===== src/rtl/cache_bus_arbiter.sv =====
// cache_bus_arbiter: round-robin N-to-1 cache-bus arbiter that locks the grant through read refills.
// Define CACHE_ARB_FIXED_PRIO_EN to replace round-robin with fixed lowest-index priority.
module cache_bus_arbiter #(
  parameter int channels_p = 4,
  parameter int block_width_p = 16,
  parameter int dma_data_width_p = 2,
  parameter int pkt_width_p = 96
) (
  input  logic                              clk_i,
  input  logic                              nreset_i,
  input  logic [channels_p-1:0]             cb_valid_i,
  input  logic [channels_p*pkt_width_p-1:0] cb_pkt_i,
  output logic [channels_p-1:0]             cb_yumi_o,
  output logic [channels_p-1:0]             cb_valid_o,
  output logic [dma_data_width_p*32-1:0]    cb_data_o,
  output logic                              mem_valid_o,
  output logic [pkt_width_p-1:0]            mem_pkt_o,
  input  logic                              mem_yumi_i,
  input  logic                              mem_valid_i,
  input  logic [dma_data_width_p*32-1:0]    mem_data_i
);
  localparam int beats_p = block_width_p / dma_data_width_p;
  localparam int ch_w = channels_p > 1 ? $clog2(channels_p) : 1;
  localparam int cnt_w = $clog2(beats_p) + 1;
  typedef enum logic [1:0] {IDLE, REQ, RESP} state_e;
  state_e state_q, state_d;
  logic [ch_w-1:0] grant_q, grant_d, rr_ptr_q, rr_ptr_d, pick;
  logic [cnt_w-1:0] beat_cnt_q, beat_cnt_d;
  logic [pkt_width_p-1:0] pkts [channels_p];
  logic accept;
  for (genvar g = 0; g < channels_p; g++) begin : g_pkt
    assign pkts[g] = cb_pkt_i[g*pkt_width_p +: pkt_width_p];
  end
  assign mem_pkt_o = pkts[grant_q];
  assign cb_data_o = mem_data_i;
`ifdef CACHE_ARB_FIXED_PRIO_EN
  always_comb begin
    pick = '0;
    for (int i = channels_p - 1; i >= 0; i--)
      if (cb_valid_i[i]) pick = ch_w'(i);
  end
`else
  // descending scan so the smallest offset from rr_ptr wins
  always_comb begin
    pick = '0;
    for (int i = channels_p - 1; i >= 0; i--)
      if (cb_valid_i[(int'(rr_ptr_q) + i) % channels_p]) pick = ch_w'((int'(rr_ptr_q) + i) % channels_p);
  end
`endif
  always_comb begin
    state_d = state_q;
    grant_d = grant_q;
    rr_ptr_d = rr_ptr_q;
    beat_cnt_d = beat_cnt_q;
    mem_valid_o = 1'b0;
    cb_yumi_o = '0;
    cb_valid_o = '0;
    accept = 1'b0;
    case (state_q)
      IDLE: if (|cb_valid_i) begin
        grant_d = pick;
        state_d = REQ;
      end
      REQ: begin
        mem_valid_o = cb_valid_i[grant_q];
        accept = mem_valid_o & mem_yumi_i;
        cb_yumi_o[grant_q] = accept;
        if (accept) begin
`ifndef CACHE_ARB_FIXED_PRIO_EN
          rr_ptr_d = (grant_q == ch_w'(channels_p - 1)) ? '0 : grant_q + 1'b1;
`endif
          state_d = mem_pkt_o[0] ? IDLE : RESP;
          beat_cnt_d = '0;
        end else if (!mem_valid_o) begin
          state_d = IDLE;
        end
      end
      RESP: begin
        cb_valid_o[grant_q] = mem_valid_i;
        if (mem_valid_i) begin
          beat_cnt_d = beat_cnt_q + 1'b1;
          if (beat_cnt_q == cnt_w'(beats_p - 1)) state_d = IDLE;
        end
      end
      default: state_d = IDLE;
    endcase
  end
  always_ff @(posedge clk_i or negedge nreset_i) begin
    if (!nreset_i) begin
      state_q <= IDLE;
      grant_q <= '0;
      rr_ptr_q <= '0;
      beat_cnt_q <= '0;
    end else begin
      state_q <= state_d;
      grant_q <= grant_d;
      rr_ptr_q <= rr_ptr_d;
      beat_cnt_q <= beat_cnt_d;
    end
  end
endmodule


===== config.mk =====
export PLATFORM = asap7
export DESIGN_NAME = cache_bus_arbiter
export DESIGN_NICKNAME = d
export VERILOG_FILES = /design/src/rtl/cache_bus_arbiter.sv
export SDC_FILE = /design/constraint.sdc
export NUM_CORES = 1
export LEC_CHECK = 0
export BUFFER_PORTS_ARGS = -buffer_cell BUFx4_ASAP7_75t_R
export CAP_MARGIN = 20
export CORE_AREA = 3 3 18.3 18.5
export CORNER = TC
export DETAILED_ROUTE_END_ITERATION = 10
export DIE_AREA = 0 0 21.3 21.5
export PLACE_DENSITY = 0.81
export SLEW_MARGIN = 20
export SYNTH_ARGS = -nofsm -noshare
export SYNTH_HDL_FRONTEND = slang
export SYNTH_SLANG_ARGS = --single-unit

===== constraint.sdc =====
# times in ps, capacitances in fF
create_clock -name clk_i -period 265 [get_ports clk_i]
set_clock_uncertainty 15 [all_clocks]
set_input_delay 26.5 -clock clk_i [delete_from_list [all_inputs] [get_ports clk_i]]
set_output_delay 26.5 -clock clk_i [all_outputs]
set_load 1 [all_outputs]

==> flow_metrics.py, run 1 <==
metrics = {
    "place": {
        "post_dp_cell_area_um2": 122.9,
        "dp.final_hpwl_mm": 3.864,
        "gp_congestion": 0.5972,
        "dp.cells": 1329,
        "dp_slack_ps": -29.69,
        "portBuffers": 496,
    },
    "logic_synthesis": {
        "synth_area_leaders": "AO21x1 (24%), AND2x2 (23%), OA21x2 (14%)",
        "synth_seq_cells": 10,
        "yosys.cell_types.count": 28,
        "synth.largest_area_cell": "AO21x1",
        "synth_warnings": 1,
        "synth_top_area_share_pct": 23.81,
        "synth.avg_cell_area_um2": 0.09128,
        "syn_area_um2": 72.75,
        "ys_seq_area_share_pct": 5.210,
        "syn_inst": 797,
    },
    "layout": {
        "area_growth_pct": 85.59,
        "finalNonFillerCells": 1368,
        "design_area_um2": 135.0,
        "drive_gt1_share_pct": 78.11,
        "num-nets-final": 1713,
        "diodes": 0,
    },
    "flow_run": {
        "drv_cap": 0,
    },
    "run_status": {
        "violations": "negative setup slack",
        "status": "finished, violations left",
    },
    "floorplanning": {
        "dieArea_um2": 458.0,
        "ios": 625,
        "core_um2": 230.2,
        "start_util_pct": 31.60,
        "die_w_um": 21.30,
        "chipHeight_um": 21.50,
        "std_cell_rows": 56,
    },
    "drt": {
        "dr_wl_m4_um": 985,
        "drtIter0Drc": 168,
        "wl_m3_mm": 1.464,
        "wirelength_m2_mm": 1.273,
        "wl_per_cell_um": 3.404,
        "first_pass_iters": 4,
        "ant_nets": 0,
        "wirelength_mm": 4.656,
        "drc": 0,
        "routed_via_density": 6.852,
        "via_count": 9373,
    },
    "sta": {
        "slew_headroom_pct": 78.64,
        "fmax_mhz": 2921,
        "worstMarginPinSlew_ps": 68.35,
        "finalHoldViolCount": 0,
        "rsz0062_at_grt": "yes",
        "fin_crit_sh_pct": 129.2,
        "timing.hold.ws_ps": 13.91,
        "maxSlewViolCount": 0,
        "min_period_ps": 342.4,
        "setup_viol": 113,
        "worst_slack_ps": -77.40,
    },
    "global_route": {
        "grt.total_usage_pct": 11.33,
        "grt_overflow": 0,
        "grt_pass1_vias": 8867,
        "grt_pass1_wl_mm": 6.148,
        "grt_max_degree": 38,
    },
    "clocking": {
        "htreeDepth": 1,
        "cts_root_buf": "BUFx4",
        "cts-buffers-inserted": 3,
        "clk_pin_slew_ps": 15,
        "cts.sinks": 10,
        "clk_latency_ps": 47,
        "cts_tree": "done",
        "cts.path.max_buffers": 2,
    },
    "pwr": {
        "leakagePower_nw": 144.3,
        "power.total_mw": 3.417,
        "pwr_density_cell_nw_per_um2": 25310,
        "ir_drop_mv": 10.75,
    },
    "hold_path": {
        "worstHoldPathCells": 4,
        "hold_path_class": "in2reg",
    },
    "setup_path": {
        "r2r_slack_ps": -30,
        "cp_data_arrival_time_ps": 301,
        "startpoint_type": "flop",
        "endpoint": "mem_pkt_o[53]",
        "worstPathRequired_ps": 224,
        "reg2regPathDepth": 8,
        "path_class": "reg2out",
        "r2r-start": "grant_q[0]",
        "cp-end-kind": "output port",
        "r2r_end": "rr_ptr_q[0]",
        "crit_start": "grant_q[0]",
        "path_max_fanout": 17,
    },
}
worst min-delay path by stage:
stage	startpoint	end	slack (ps)
after floorplan	nreset_i	beat_cnt_q[0]	-10
after global placement	nreset_i	state_q[1]	15
after detailed placement	nreset_i	state_q[1]	16
after CTS	nreset_i	state_q[1]	0.3
after global routing	mem_yumi_i	state_q[0]	13
final	mem_yumi_i	state_q[0]	14
cells in the final DEF, fill, tap and decap left out, types with 3 or more instances in the layout:
| cell type | count |
|---|---|
| BUFx4 | 451 |
| AO21x1 | 198 |
| AND2x2 | 161 |
| OR2x2 | 97 |
| OA21x2 | 97 |
| BUFx6f | 59 |
| AND2x4 | 34 |
| BUFx3 | 24 |
| BUFx12f | 20 |
| INVx1 | 17 |
| DFFASRHQNx1 | 10 |
| TIEHIx1 | 10 |
| BUFx4f | 10 |
| NOR2x1 | 7 |
| AND3x1 | 6 |
| OR3x1 | 6 |
| NAND2x1 | 5 |
| BUFx2 | 5 |
| OA211x2 | 4 |
| AND4x1 | 4 |
| BUFx16f | 4 |
| OAI21x1 | 3 |
cell usage after synthesis:
| library cell | instances |
|---|---|
| TIEHIx1 | 1 |
| DFFASRHQNx1 | 10 |
| INVx1 | 17 |
| AO21x1 | 198 |
| AND4x1 | 4 |
| AND2x2 | 195 |
| AO32x1 | 2 |
| AO21x2 | 1 |
| OA21x2 | 97 |
| INVx2 | 2 |
| OR2x2 | 97 |
| BUFx2 | 123 |
| OR3x1 | 6 |
| OA31x2 | 1 |
| AOI211x1 | 2 |
| OA211x2 | 4 |
| AO211x2 | 2 |
| AO31x2 | 1 |
| AND5x1 | 1 |
| AOI21x1 | 2 |
| AO222x2 | 1 |
| OAI21x1 | 3 |
| BUFx3 | 6 |
| AND3x1 | 6 |
| OR4x1 | 2 |
| NOR2x1 | 7 |
| BUFx6f | 1 |
| NAND2x1 | 5 |
area by class of cell:
cell class              count  area [µm²]
multi-input cells         637       60.40
inverters                  19       1.006
clock buffers               4      0.4811
well taps                 112       3.266
tie cells                  10      0.4374
fillers                  1131       95.22
flip-flops and latches     10       3.791
repair inverters            3      0.3353
repair buffers            573       65.30
flip-flops by register name (all words and copies together) (netlist names):
name	flops
grant_q	2
state_q	2
beat_cnt_q	4
rr_ptr_q	2
per-stage QoR:
step	setup TNS (ps)	utilization, %
after global placement	-2082	53.36
final	-7281	58.64
after detailed placement	-2169	53.36
after global routing	-8152	58.64
after floorplan	0	-
after CTS	-7026	58.03
what timing repair did:
action,4_1_cts,5_1_grt
gates resized for setup,176,21
endpoints found under the setup margin,111,113
cloned,22,2
setup buffers,5,1
hold buffers,4,1
hold endpoints to repair,11,3
pin swaps,38,11
layer usage:
metal | up-vias | share of wire [%] | GRT usage, %
M7 | - | 0.021 | 0
M6 | 8 | 1.9 | 1.998
M5 | 82 | 18 | 11.16
M4 | 400 | 21 | 10.77
M3 | 889 | 31 | 15.69
M2 | 4488 | 27 | 19.08
M1 | 3506 | - | -
critical path: stages, from the launching register on:
cell and delay, ps:
DFFASRHQNx1 61, BUFx3 29, BUFx12f 23, BUFx12f 21, AND2x2 24, AO21x1 21
OR2x2 22, OA21x2 17, BUFx4 26
report_power, final:
group	switching, mW	internal, mW	total [mW]
Sequential	0.0243	0.0705	0.0948
Clock	0.0159	0.0328	0.0487
Combinational	1.19	2.08	3.27
logic make-up after synthesis:
logic type             share of synthesized area [%]
buffers and inverters                          14.43
other                                        0.06012
AO/OA/AOI/OAI                                  41.30
AND/OR/NAND/NOR                                39.00
flip-flops                                     5.210
Power figures use the tool's default switching activity.
==> run 2: changes to the inputs <==
--- a/config.mk
+++ b/config.mk
@@ -7,11 +7,11 @@
 export LEC_CHECK = 0
 export BUFFER_PORTS_ARGS = -buffer_cell BUFx4_ASAP7_75t_R
 export CAP_MARGIN = 20
-export CORE_AREA = 3 3 18.3 18.5
+export CORE_AREA = 3 3 18.4 18.6
 export CORNER = TC
 export DETAILED_ROUTE_END_ITERATION = 10
-export DIE_AREA = 0 0 21.3 21.5
-export PLACE_DENSITY = 0.81
+export DIE_AREA = 0 0 21.4 21.6
+export PLACE_DENSITY = 0.8
 export SLEW_MARGIN = 20
 export SYNTH_ARGS = -nofsm -noshare
 export SYNTH_HDL_FRONTEND = slang
==> flow_metrics.py, run 2 (synthesis gave the netlist of run 1 again) <==
metrics = {
    "sta": {
        "worstMarginPinSlew_ps": 90.55,
        "finalHoldViolCount": 0,
        "maxSlewViolCount": 0,
        "slew_headroom_pct": 71.70,
        "setup_viol": 111,
        "worst_slack_ps": -72.91,
        "min_period_ps": 337.9,
        "tns_ps": -6774,
        "rsz0062_at_grt": "yes",
        "fin_crit_sh_pct": 127.5,
        "fmax_mhz": 2959,
    },
    "pwr": {
        "pwr_density_cell_nw_per_um2": 23970,
        "power.total_mw": 3.075,
        "leakagePower_nw": 133.6,
        "ir_drop_mv": 10.04,
    },
    "layout": {
        "mostFrequentLayoutCell": "BUFx4",
        "top_register": "beat_cnt_q",
        "diodes": 0,
        "finalNonFillerCells": 1337,
        "area_growth_pct": 76.29,
        "most-common-layout-cells": "BUFx4 (463), AO21x1 (198), AND2x2 (163)",
        "num-nets-final": 1682,
        "largest_reg_flops": 4,
        "drive_gt1_share_pct": 77.63,
    },
    "global_route": {
        "grt.total_usage_pct": 10.86,
        "grt_pass1_wl_mm": 5.946,
        "grt_overflow": 0,
        "grt_max_degree": 49,
        "grt_pass1_vias": 8577,
    },
    "setup_path": {
        "path_max_fanout": 29,
        "path_class": "reg2out",
        "startpoint_type": "flop",
        "cp-end-kind": "output port",
        "r2r_slack_ps": -16,
        "cp_data_arrival_time_ps": 296,
        "worstPathRequired_ps": 224,
    },
    "run_status": {
        "violations": "negative setup slack",
        "status": "finished, violations left",
    },
    "drt": {
        "wl_per_cell_um": 3.399,
        "via_count": 9077,
        "drtIter0Drc": 272,
        "ant_nets": 0,
        "routed_via_density": 6.789,
        "first_pass_iters": 4,
        "drc": 0,
        "wirelength_mm": 4.544,
    },
    "floorplanning": {
        "die_w_um": 21.40,
        "start_util_pct": 31.38,
        "ios": 625,
        "core_um2": 231.9,
        "chipHeight_um": 21.60,
        "std_cell_rows": 56,
        "dieArea_um2": 462.2,
    },
    "clocking": {
        "htreeDepth": 1,
        "cts_root_buf": "BUFx4",
        "cts.path.max_buffers": 2,
        "cts-buffers-inserted": 3,
        "clk_latency_ps": 48,
        "clk_pin_slew_ps": 17,
        "cts.sinks": 10,
        "cts_tree": "done",
    },
    "hold_path": {
        "hold_path_class": "in2async",
    },
    "place": {
        "portBuffers": 496,
        "dp.cells": 1323,
        "dp.final_hpwl_mm": 3.934,
        "dp_slack_ps": -28.42,
        "gp_congestion": 0.6082,
    },
    "flow_run": {
        "drv_cap": 0,
    },
}
[run 2: cell types whose count changed in the layout (fill, tap and decap cells not counted), moves of 2 or more]
cell	change
BUFx6f	-9
AND2x2	+2
BUFx12f	-16
AND2x4	-2
BUFx3	-9
BUFx4f	-4
BUFx4	+12
BUFx16f	-3
[run 2: worst paths after layout]
kind | startpoint | end | cells past startpoint
hold / removal | nreset_i | beat_cnt_q[0] | 4
setup reg to reg | grant_q[0] | state_q[1] | 7
max in group asynchronous | nreset_i | rr_ptr_q[1] | 4
hold reg to reg | rr_ptr_q[0] | rr_ptr_q[0] | 1
min in group clk_i | mem_yumi_i | state_q[0] | 4
setup / recovery | grant_q[0] | mem_pkt_o[38] | 7
[run 2: metrics by stage]
step / hold WS (ps) / utilization, % / area [µm²]
after CTS: 12.82 / 54.41 / 126.2
final: 14.06 / 55.31 / 128.3
after detailed placement: 15.66 / 52.83 / 122.5
after global placement: 16.06 / 52.83 / 122.5
after floorplan: -9.663 / - / 73.15
after global routing: 14.65 / 55.31 / 128.3
[run 2: what timing repair did]
item,CTS,global route
gates cloned,1,4
hold endpoints to repair,11,0
gates resized for setup,73,48
hold buffers,5,0
setup endpoints to repair,112,113
pin swaps,13,28
setup buffers,0,1
[run 2: final cells by class]
cell class / instances / area, µm²
Clock buffer: 4 / 0.4811
Inverter: 19 / 0.9623
Timing Repair Buffer: 544 / 58.83
Multi-Input combinational cell: 637 / 60.40
Timing Repair inverter: 1 / 0.08748
Tap cell: 112 / 3.266
Tie cell: 10 / 0.4374
Fill cell: 1212 / 103.6
Sequential cell: 10 / 3.791
[run 2: report_power, final]
part	leakage, nW	internal (mW)	switching [mW]
registers	1.64	0.0704	0.0253
clock network	0.597	0.0328	0.0162
logic	131	1.83	1.10
total	134	1.94	1.14
[run 2: worst max-delay path: stages (launching register included)]
cell and delay [ps]:
DFFASRHQNx1 64, BUFx3 32, BUFx6f 29, AND2x2 28, AO21x1 21, OR2x2 22, OA21x2 17, BUFx4 26
[run 2: routing by layer]
metal  up-vias  wire length (µm)  GRT usage (%)
M3         804              1444          15.14
M2        4370              1240          17.67
M5          70               799          10.18
M6           0                77          1.728
M7           -                 0              0
M4         389               982          11.44
M1        3444                 -              -
==> run 3: changes to the inputs <==
--- a/config.mk
+++ b/config.mk
@@ -7,11 +7,11 @@
 export LEC_CHECK = 0
 export BUFFER_PORTS_ARGS = -buffer_cell BUFx4_ASAP7_75t_R
 export CAP_MARGIN = 20
-export CORE_AREA = 3 3 18.4 18.6
+export CORE_AREA = 3 3 18.2 18.4
 export CORNER = TC
 export DETAILED_ROUTE_END_ITERATION = 10
-export DIE_AREA = 0 0 21.4 21.6
-export PLACE_DENSITY = 0.8
+export DIE_AREA = 0 0 21.2 21.4
+export PLACE_DENSITY = 0.84
 export SLEW_MARGIN = 20
 export SYNTH_ARGS = -nofsm -noshare
 export SYNTH_HDL_FRONTEND = slang
==> constraint.sdc (replaced) <==
# times in ps, capacitances in fF
create_clock -name clk_i -period 310 [get_ports clk_i]
set_clock_uncertainty 15 [all_clocks]
set_input_delay 31 -clock clk_i [delete_from_list [all_inputs] [get_ports clk_i]]
set_output_delay 31 -clock clk_i [all_outputs]
set_load 1 [all_outputs]
==> flow_metrics.py, run 3 (synthesis gave the netlist of run 1 again) <==
metrics = {
    "run_status": {
        "status": "finished, violations left",
        "violations": "negative setup slack",
    },
    "global_route": {
        "grt_overflow": 0,
        "grt_max_degree": 62,
        "grt_pass1_wl_mm": 5.947,
        "grt_pass1_vias": 8592,
        "grt.total_usage_pct": 11.01,
    },
    "floorplanning": {
        "std_cell_rows": 56,
        "core_um2": 229.4,
        "dieArea_um2": 453.7,
        "chipHeight_um": 21.40,
        "start_util_pct": 31.71,
        "die_w_um": 21.20,
        "ios": 625,
    },
    "hold_path": {
        "hold_path_class": "in2async",
    },
    "drt": {
        "wirelength_mm": 4.487,
        "ant_nets": 0,
        "via_count": 9179,
        "drc": 0,
        "dr_wl_m4_um": 992,
        "wl_m3_mm": 1.418,
        "drtIter0Drc": 179,
        "first_pass_iters": 4,
        "wl_per_cell_um": 3.344,
        "wirelength_m2_mm": 1.226,
        "routed_via_density": 6.840,
    },
    "setup_path": {
        "cp-end-kind": "output port",
        "cp_data_arrival_time_ps": 302,
        "r2r-start": "grant_q[0]",
        "cp_cell_sequence": "BUFx3 -> BUFx16f -> AND2x4 -> AO21x1 -> OR2x2 -> OA21x2 -> BUFx4",
        "startpoint_type": "flop",
        "crit_start": "grant_q[0]",
        "slowest_delay_ps": 65,
        "path_class": "reg2out",
        "path_max_fanout": 27,
        "slowest_stage": "DFFASRHQNx1",
        "worstPathRequired_ps": 264,
    },
    "sta": {
        "fin_crit_sh_pct": 112.1,
        "finalHoldViolCount": 0,
        "slew_headroom_pct": 62.27,
        "rsz0062_at_grt": "yes",
        "worstMarginPinSlew_ps": 120.7,
        "worst_slack_ps": -37.65,
        "timing.hold.ws_ps": 3.863,
        "min_period_ps": 347.7,
        "setup_viol": 102,
        "maxSlewViolCount": 0,
        "fmax_mhz": 2876,
    },
    "flow_run": {
        "drv_cap": 0,
    },
    "place": {
        "post_dp_cell_area_um2": 120.3,
        "dp.cells": 1307,
        "gp_congestion": 0.6327,
        "dp_slack_ps": 8.577,
        "dp.final_hpwl_mm": 3.789,
        "portBuffers": 496,
    },
    "clocking": {
        "htreeDepth": 1,
        "cts_root_buf": "BUFx4",
        "cts_tree": "done",
        "cts-buffers-inserted": 3,
        "clk_pin_slew_ps": 17,
        "cts.sinks": 10,
        "clk_latency_ps": 48,
        "cts.path.max_buffers": 2,
    },
    "pwr": {
        "ir_drop_mv": 7.320,
        "leakagePower_nw": 132.5,
        "pwr_density_cell_nw_per_um2": 20570,
    },
    "layout": {
        "area_growth_pct": 75.91,
        "finish.utilization_pct": 55.78,
        "top_register": "beat_cnt_q",
        "mostFrequentLayoutCell": "BUFx4",
        "drive_gt1_share_pct": 77.72,
        "diodes": 0,
        "design_area_um2": 128.0,
        "largest_reg_flops": 4,
        "num-nets-final": 1687,
        "most-common-layout-cells": "BUFx4 (487), AO21x1 (198), AND2x2 (179)",
        "finalNonFillerCells": 1342,
    },
}
run 3: cell types whose count changed in the layout (fill, tap and decap cells not counted), moves of 2 or more:
cell,delta
BUFx6f,-27
AND2x2,+16
INVx11,+2
AND2x4,-16
BUFx4,+24
BUFx12f,+7
run 3: final timing paths:
| check | endpoint | slack, ps | cells past startpoint |
|---|---|---|---|
| worst min-delay path | state_q[1] | 4 | 3 |
| max in group asynchronous | rr_ptr_q[1] | 260 | 3 |
| min in group clk_i | state_q[0] | 17 | 4 |
| worst min register to register | rr_ptr_q[0] | 57 | 1 |
| worst max-delay path | mem_pkt_o[48] | -38 | 7 |
| worst max register to register | beat_cnt_q[1] | 17 | 7 |
run 3: per-layer routing:
layer / up-vias / track usage [%]
M1: 3454 / -
M2: 4395 / 18.39
M3: 854 / 15.09
M4: 400 / 11.24
M5: 70 / 10.32
M6: 6 / 1.998
M7: - / 0
run 3: report_power, final:
part	switching (mW)	internal [mW]
Sequential	0.0223	0.0602
Combinational	0.938	1.57
Clock	0.0135	0.0281
run 3: critical path, delay by kind of cell (launching register included):
family                 cells  cell delay, ps
AOI/OAI and AO/OA          2              38
DFF                        1              65
and+or+nand+nor            2              52
buffers and inverters      3              85
run 3: timing repair:
action / 4_1_cts / 5_1_grt
cloned: 12 / 2
hold buffers: 4 / 0
setup buffers: 11 / 2
hold endpoints to repair: 11 / 0
resized for setup: 74 / 28
pin swaps: 17 / 2
endpoints found under the setup margin: 104 / 105
run 3: cell type report:
class / count / area [µm²]
fillers: 1208 / 101.4
multi-input cells: 637 / 59.41
repair buffers: 547 / 59.17
flip-flops and latches: 10 / 3.791
well taps: 112 / 3.266
inverters: 19 / 1.006
clock buffers: 4 / 0.4811
tie cells: 10 / 0.4374
repair inverters: 3 / 0.4228
run 3: stage by stage:
stage / setup TNS, ps / total power [mW]
3_5_place_dp: 0 / 2.327
5_1_grt: -3561 / 2.745
6_report: -2722 / 2.633
2_1_floorplan: 0 / 1.582
3_3_place_gp: 0 / 2.313
4_1_cts: -2752 / 2.589
